--- config.mk ---
export PLATFORM = ihp-sg13g2
export DESIGN_NAME = sram_read_sequencer
export DESIGN_NICKNAME = d
export VERILOG_FILES = /design/src/rtl/sram_read_sequencer.sv
export SDC_FILE = /design/constraint.sdc
export NUM_CORES = 1
export LEC_CHECK = 0
export ABC_CLOCK_PERIOD_IN_PS = 2700
export BUFFER_PORTS_ARGS = -buffer_cell sg13g2_buf_2
export CORE_MARGIN = 20
export CORE_UTILIZATION = 40
export CTS_CLUSTER_DIAMETER = 40
export DETAILED_ROUTE_END_ITERATION = 10
export GPL_ROUTABILITY_DRIVEN = 0
export SETUP_SLACK_MARGIN = 0.4
export SKIP_LAST_GASP = 1
export SYNTH_ARGS = -nofsm -noshare
export SYNTH_HDL_FRONTEND = slang
export SYNTH_SLANG_ARGS = --single-unit
--- constraint.sdc ---
create_clock -name i_clk -period 2.7 [get_ports i_clk]
set_input_delay 0.135 -clock i_clk [delete_from_list [all_inputs] [get_ports i_clk]]
set_output_delay 0.135 -clock i_clk [all_outputs]
set_load 0.02 [all_outputs]
--- src/rtl/sram_read_sequencer.sv ---
// ---------------------------------------------------------------------------
// sram_read_sequencer
//
// Read-out side of the capture SRAM. After the write counter has filled the
// circular buffer and raised i_write_ready, this block reads back the last
// i_read_len samples, oldest first. The first address is
// i_last_wr_addr - i_read_len + 1, modulo 2^ADDR_W. Each sample is offered
// to the MCU with a valid/request handshake.
//
// Ports
//   i_clk           system clock, rising edge
//   i_rst_n         synchronous active-low reset
//   i_write_ready   capture complete (level)
//   i_last_wr_addr  final SRAM address written by the capture
//   i_read_len      number of samples to read back, 0 = none
//   i_start         one-cycle read-out request from the MCU
//   i_rd_req        MCU accepts the current o_data_out
//   i_sram_data     SRAM read data
//   o_sram_addr     SRAM read address
//   o_sram_oe_n     SRAM output enable, active-low
//   o_data_out      sample presented to the MCU
//   o_data_valid    o_data_out holds an unaccepted sample
//   o_busy          sequencer owns the SRAM (SETUP/WAIT/PRESENT)
//   o_read_done     every requested sample has been accepted (level)
// ---------------------------------------------------------------------------
module sram_read_sequencer #(
    parameter int ADDR_W   = 18,
    parameter int DATA_W   = 8,
    parameter int SRAM_LAT = 2
) (
    input  logic              i_clk,
    input  logic              i_rst_n,
    input  logic              i_write_ready,
    input  logic [ADDR_W-1:0] i_last_wr_addr,
    input  logic [ADDR_W-1:0] i_read_len,
    input  logic              i_start,
    input  logic              i_rd_req,
    input  logic [DATA_W-1:0] i_sram_data,
    output logic [ADDR_W-1:0] o_sram_addr,
    output logic              o_sram_oe_n,
    output logic [DATA_W-1:0] o_data_out,
    output logic              o_data_valid,
    output logic              o_busy,
    output logic              o_read_done
);

    typedef enum logic [2:0] {
        S_IDLE,
        S_ARM,
        S_SETUP,
        S_WAIT,
        S_PRESENT,
        S_DONE
    } state_t;

    localparam logic [ADDR_W-1:0] ONE      = ADDR_W'(1);
    localparam logic [3:0]        LAT_LAST = 4'(SRAM_LAT - 1);

    state_t             r_state;
    state_t             w_next_state;

    logic [ADDR_W-1:0]  r_last_addr;
    logic [ADDR_W-1:0]  r_len;
    logic [ADDR_W-1:0]  r_addr;
    logic [ADDR_W-1:0]  r_remaining;
    logic [3:0]         r_lat_cnt;
    logic               r_oe_n;
    logic [DATA_W-1:0]  r_data;
    logic               r_valid;

    logic               w_latch;
    logic               w_busy;
    logic               w_abort;
    logic               w_lat_done;
    logic               w_accept;
    logic               w_last_sample;

    assign w_busy        = (r_state == S_SETUP) || (r_state == S_WAIT) ||
                           (r_state == S_PRESENT);
    // A falling i_write_ready while we own the SRAM means a new capture has
    // started and is overwriting the buffer, so the read-out is meaningless.
    assign w_abort       = w_busy && !i_write_ready;
    assign w_lat_done    = (r_lat_cnt == LAT_LAST);
    assign w_accept      = (r_state == S_PRESENT) && i_rd_req;
    assign w_last_sample = (r_remaining == ONE);

    // State register.
    always_ff @(posedge i_clk) begin
        if (!i_rst_n) begin
            r_state <= S_IDLE;
        end else begin
            r_state <= w_next_state;
        end
    end

    // Next-state decode. IDLE and DONE share the start handling so a new
    // read-out can be launched straight from DONE; ARM finishes the same
    // decision once the capture completes. Length and end address are
    // latched on the edge that makes that decision.
    always_comb begin
        w_next_state = r_state;
        w_latch      = 1'b0;
        if (w_abort) begin
            w_next_state = S_IDLE;
        end else begin
            case (r_state)
                S_IDLE, S_DONE: begin
                    if (i_start) begin
                        if (i_write_ready) begin
                            w_latch      = 1'b1;
                            w_next_state = (i_read_len != '0) ? S_SETUP : S_DONE;
                        end else begin
                            w_next_state = S_ARM;
                        end
                    end
                end
                S_ARM: begin
                    if (i_write_ready) begin
                        w_latch      = 1'b1;
                        w_next_state = (i_read_len != '0) ? S_SETUP : S_DONE;
                    end
                end
                S_SETUP: begin
                    w_next_state = S_WAIT;
                end
                S_WAIT: begin
                    if (w_lat_done) begin
                        w_next_state = S_PRESENT;
                    end
                end
                S_PRESENT: begin
                    if (i_rd_req) begin
                        w_next_state = w_last_sample ? S_DONE : S_WAIT;
                    end
                end
                default: begin
                    w_next_state = S_IDLE;
                end
            endcase
        end
    end

    // Datapath: address generation, latency counting, sample capture and
    // the remaining-sample counter. Abort wins over everything including a
    // coincident accept, so the counter and address are left untouched.
    always_ff @(posedge i_clk) begin
        if (!i_rst_n) begin
            r_last_addr <= '0;
            r_len       <= '0;
            r_addr      <= '0;
            r_remaining <= '0;
            r_lat_cnt   <= '0;
            r_oe_n      <= 1'b1;
            r_data      <= '0;
            r_valid     <= 1'b0;
        end else begin
            if (w_latch) begin
                r_last_addr <= i_last_wr_addr;
                r_len       <= i_read_len;
            end
            if (w_abort) begin
                r_oe_n  <= 1'b1;
                r_valid <= 1'b0;
            end else begin
                case (r_state)
                    S_SETUP: begin
                        // Oldest sample of the window; wrap-around across
                        // address 0 is the circular buffer working normally.
                        r_addr      <= r_last_addr - r_len + ONE;
                        r_remaining <= r_len;
                        r_oe_n      <= 1'b0;
                        r_lat_cnt   <= '0;
                    end
                    S_WAIT: begin
                        r_lat_cnt <= r_lat_cnt + 4'd1;
                        if (w_lat_done) begin
                            r_data  <= i_sram_data;
                            r_valid <= 1'b1;
                        end
                    end
                    S_PRESENT: begin
                        if (w_accept) begin
                            r_valid     <= 1'b0;
                            r_remaining <= r_remaining - ONE;
                            if (w_last_sample) begin
                                r_oe_n <= 1'b1;
                            end else begin
                                r_addr    <= r_addr + ONE;
                                r_lat_cnt <= '0;
                            end
                        end
                    end
                    default: begin
                        r_oe_n <= 1'b1;
                    end
                endcase
            end
        end
    end

    assign o_sram_addr  = r_addr;
    assign o_sram_oe_n  = r_oe_n;
    assign o_data_out   = r_data;
    assign o_data_valid = r_valid;
    assign o_busy       = w_busy;
    assign o_read_done  = (r_state == S_DONE);

endmodule

==> results.py <==
metrics = {
    "status": {
        "run_status": "complete, but fails checks",
        "violations": "fanout limit",
    },
    "sta": {
        "fin_setup_tns_ns": 0,
        "max_freq_mhz": 474,
        "hold_violations": 0,
        "slew_headroom": 0.770,
        "rsz0062_at_grt": "false",
        "drv_fanout": 1,
        "finalSetupViolations": 0,
        "tightest_slew_ns": 0.577,
        "fin_crit_ns": 2.11,
        "timing.final.crit_share": 0.782,
        "whs_ns": 0.0206,
        "skew_ns": 0.0156,
        "worst_slack_ns": 0.590,
        "drv_slew": 0,
    },
    "global_route": {
        "grtUsageTotal": 0.0717,
        "grt_pass1_wl_mm": 37.0,
        "grt_max_degree": 17,
        "grt_pass1_vias": 6068,
        "antenna_found_initial": 0,
        "grt.overflow.total": 0,
    },
    "detailed_routing": {
        "via_count": 6010,
        "drc": 0,
        "drtIter0Drc": 262,
        "wl_mm": 23.4,
        "drt_pass1_iterations": 5,
        "via_per_inst": 5.75,
        "postRouteAntennaNets": 0,
        "wl_per_cell_um": 22.4,
    },
    "clocking": {
        "clkLatencyLatePin_ns": 0.31,
        "root_buffer": "buf_8",
        "cts-resized-gates": 0,
        "clockBufferDepth": 2,
        "cts_tree": "built",
        "clock-sinks": 89,
        "ctsHtreeMaxLevel": 4,
        "clk_pin_slew_worst_paths_ns": 0.03,
        "cts_inserted_buffers": 17,
    },
    "synth": {
        "syn_inst": 829,
        "synth_common_cells": "nand2_1, dfrbpq_1, o21ai_1",
        "synth_cell_types": 38,
        "yosysWarnings": 1,
        "synthTopCellsByArea": "dfrbpq_1, o21ai_1, a21oi_1",
        "synth.avg_cell_area_um2": 13.8,
        "ys_seq_elements": 89,
        "ys.flop_type": "dfrbpq_1",
        "seq_area_frac_synth": 0.382,
        "synth.largest_area_cell": "dfrbpq_1",
        "synth_top_area_share": 0.382,
        "synth.most_common_cell": "nand2_1",
        "netlist_area_um2": 11400,
    },
    "critical_path": {
        "crit_fanout": 6,
        "critical_path_required_ns": 2.89,
        "cp.arrival_ns": 2.30,
        "r2r_slack_ns": 0.59,
        "r2r.worst_path.cells": 13,
        "timing.rr.end": "o_sram_addr[16]$_SDFFE_PN0P_",
        "start_kind": "flop",
        "end_kind": "flop",
        "criticalPathCategory": "flop to flop",
        "reg2reg_from": "r_len[4]$_SDFFE_PN0P_",
    },
    "power": {
        "leakage_nw": 909,
        "max-vdd-ir-drop_v": 0.0160,
        "power_density_nw_per_um2": 360,
        "internal_power_mw": 3.59,
        "pwr-share-comb": 0.304,
        "p_seq_frac": 0.431,
        "switchingPower_mw": 1.39,
        "p_clk_frac": 0.265,
        "sw_frac_of_total": 0.279,
        "power.total_mw": 4.97,
    },
    "min_path": {
        "worstHoldEndpoint": "r_len[11]$_SDFFE_PN0P_",
        "hold_path_class": "input pin to flop",
        "hold_depth": 3,
        "min-delay-start": "i_read_len[11]",
    },
    "finish": {
        "fill_cells": 1639,
        "drive_gt1_frac": 0.109,
        "final_util": 0.504,
        "antenna_cells": 0,
        "final_area_um2": 13800,
        "syn2layout_area_growth_pct": 20.9,
        "fin_cells": 1045,
        "nets": 1089,
    },
    "placement": {
        "numPortBuffers": 78,
        "place_ws_ns": 0.423,
        "dp_hpwl_mm": 18.3,
        "place_inst": 992,
        "place_area_um2": 12600,
    },
    "floorplan": {
        "io_pins": 79,
        "num_rows": 43,
        "dieHeight_um": 209,
        "coreArea_um2": 27400,
        "start_util": 0.417,
        "die_w_um": 209,
        "taps": 0,
        "dieArea_um2": 43600,
    },
    "job": {
        "max_cap_violations": 0,
    },
}
power by group through the flow:
stage / sequential [mW] / combinational [mW] / clock (mW)
final: 2.14 / 1.51 / 1.32
after global routing: 2.16 / 1.68 / 1.40
after CTS: 2.14 / 1.50 / 1.35
after detailed placement: 2.16 / 1.46 / 0
after global placement: 2.16 / 1.46 / 0
after floorplan: 2.13 / 1.19 / 0
state kept, by name, indices dropped and copies added (netlist names):
signal        count
r_state           3
r_remaining      18
o_data_out        8
o_data_valid      1
r_len            18
r_last_addr      18
o_sram_oe_n       1
r_lat_cnt         4
o_sram_addr      18
cell type report:
class	count	area, µm²	area share
tie cells	89	646	0.0468
inverters	27	147	0.0106
flip-flops and latches	89	4360	0.316
repair buffers	166	1600	0.116
clock buffers	17	749	0.0543
clock inverters	7	38.1	0.00276
multi-input cells	650	6260	0.453
routing by layer:
| metal | part of all wire | track usage | wire length, µm |
|---|---|---|---|
| Metal5 | 0 | 0 | 0 |
| Metal4 | 0.019 | 0 | 445 |
| Metal3 | 0.48 | 0.125 | 11300 |
| Metal2 | 0.50 | 0.166 | 11600 |
worst max path at each step:
stage	start	end	cells after the start
5_1_grt	r_len[6]$_SDFFE_PN0P_	o_sram_addr[16]$_SDFFE_PN0P_	13
3_3_place_gp	r_len[4]$_SDFFE_PN0P_	o_sram_addr[17]$_SDFFE_PN0P_	11
4_1_cts	r_len[6]$_SDFFE_PN0P_	o_sram_addr[16]$_SDFFE_PN0P_	11
3_5_place_dp	r_len[6]$_SDFFE_PN0P_	o_sram_addr[16]$_SDFFE_PN0P_	11
2_1_floorplan	r_len[6]$_SDFFE_PN0P_	o_sram_addr[17]$_SDFFE_PN0P_	12
6_report	r_len[4]$_SDFFE_PN0P_	o_sram_addr[16]$_SDFFE_PN0P_	13
critical path: stages, from the launching register on:
cell	delay, ns
dfrbpq_1	0.24
xor2_1	0.22
nand4_1	0.17
a22oi_1	0.12
nand4_1	0.14
buf_4	0.12
a221oi_1	0.15
buf_2	0.13
o21ai_1	0.08
and2_1	0.09
a22oi_1	0.13
o21ai_1	0.12
or4_1	0.20
and4_1	0.08
placed cells by master, fill, tap and decap left out, drive strengths merged:
cell	synthesis	routed
o21ai	88	88
tiehi	1	89
a22oi	34	34
dfrbpq	89	89
nor3	16	16
nor2b	29	29
nor2	76	76
a221oi	8	8
xnor2	29	29
and4	6	6
buf	62	156
a21oi	85	85
nand3b	7	7
nand3	14	14
and2	21	21
a21o	10	10
xor2	8	8
or4	6	6
inv	27	34
nand2	97	97
nand4	5	5
nor4	14	14
mux2	15	15
dlygate4sd3	0	27
or2	7	7
nand2b	72	72
and3	3	3
cells by family after synthesis:
family,count (synthesis),synth area share
simple gates,373,0.286
xor+xnor,37,0.0471
compound gates,225,0.192
flops,89,0.382
mux,15,0.0238
buf+inv,89,0.0690
other cells,1,0.000636
what timing repair did:
action | CTS | global route
setup buffers | 0 | 2
hold buffers | 26 | 1
hold endpoints to repair | 26 | 1
endpoints found under the setup margin | 0 | 4
No activity file was read; power rests on OpenSTA's default activity.
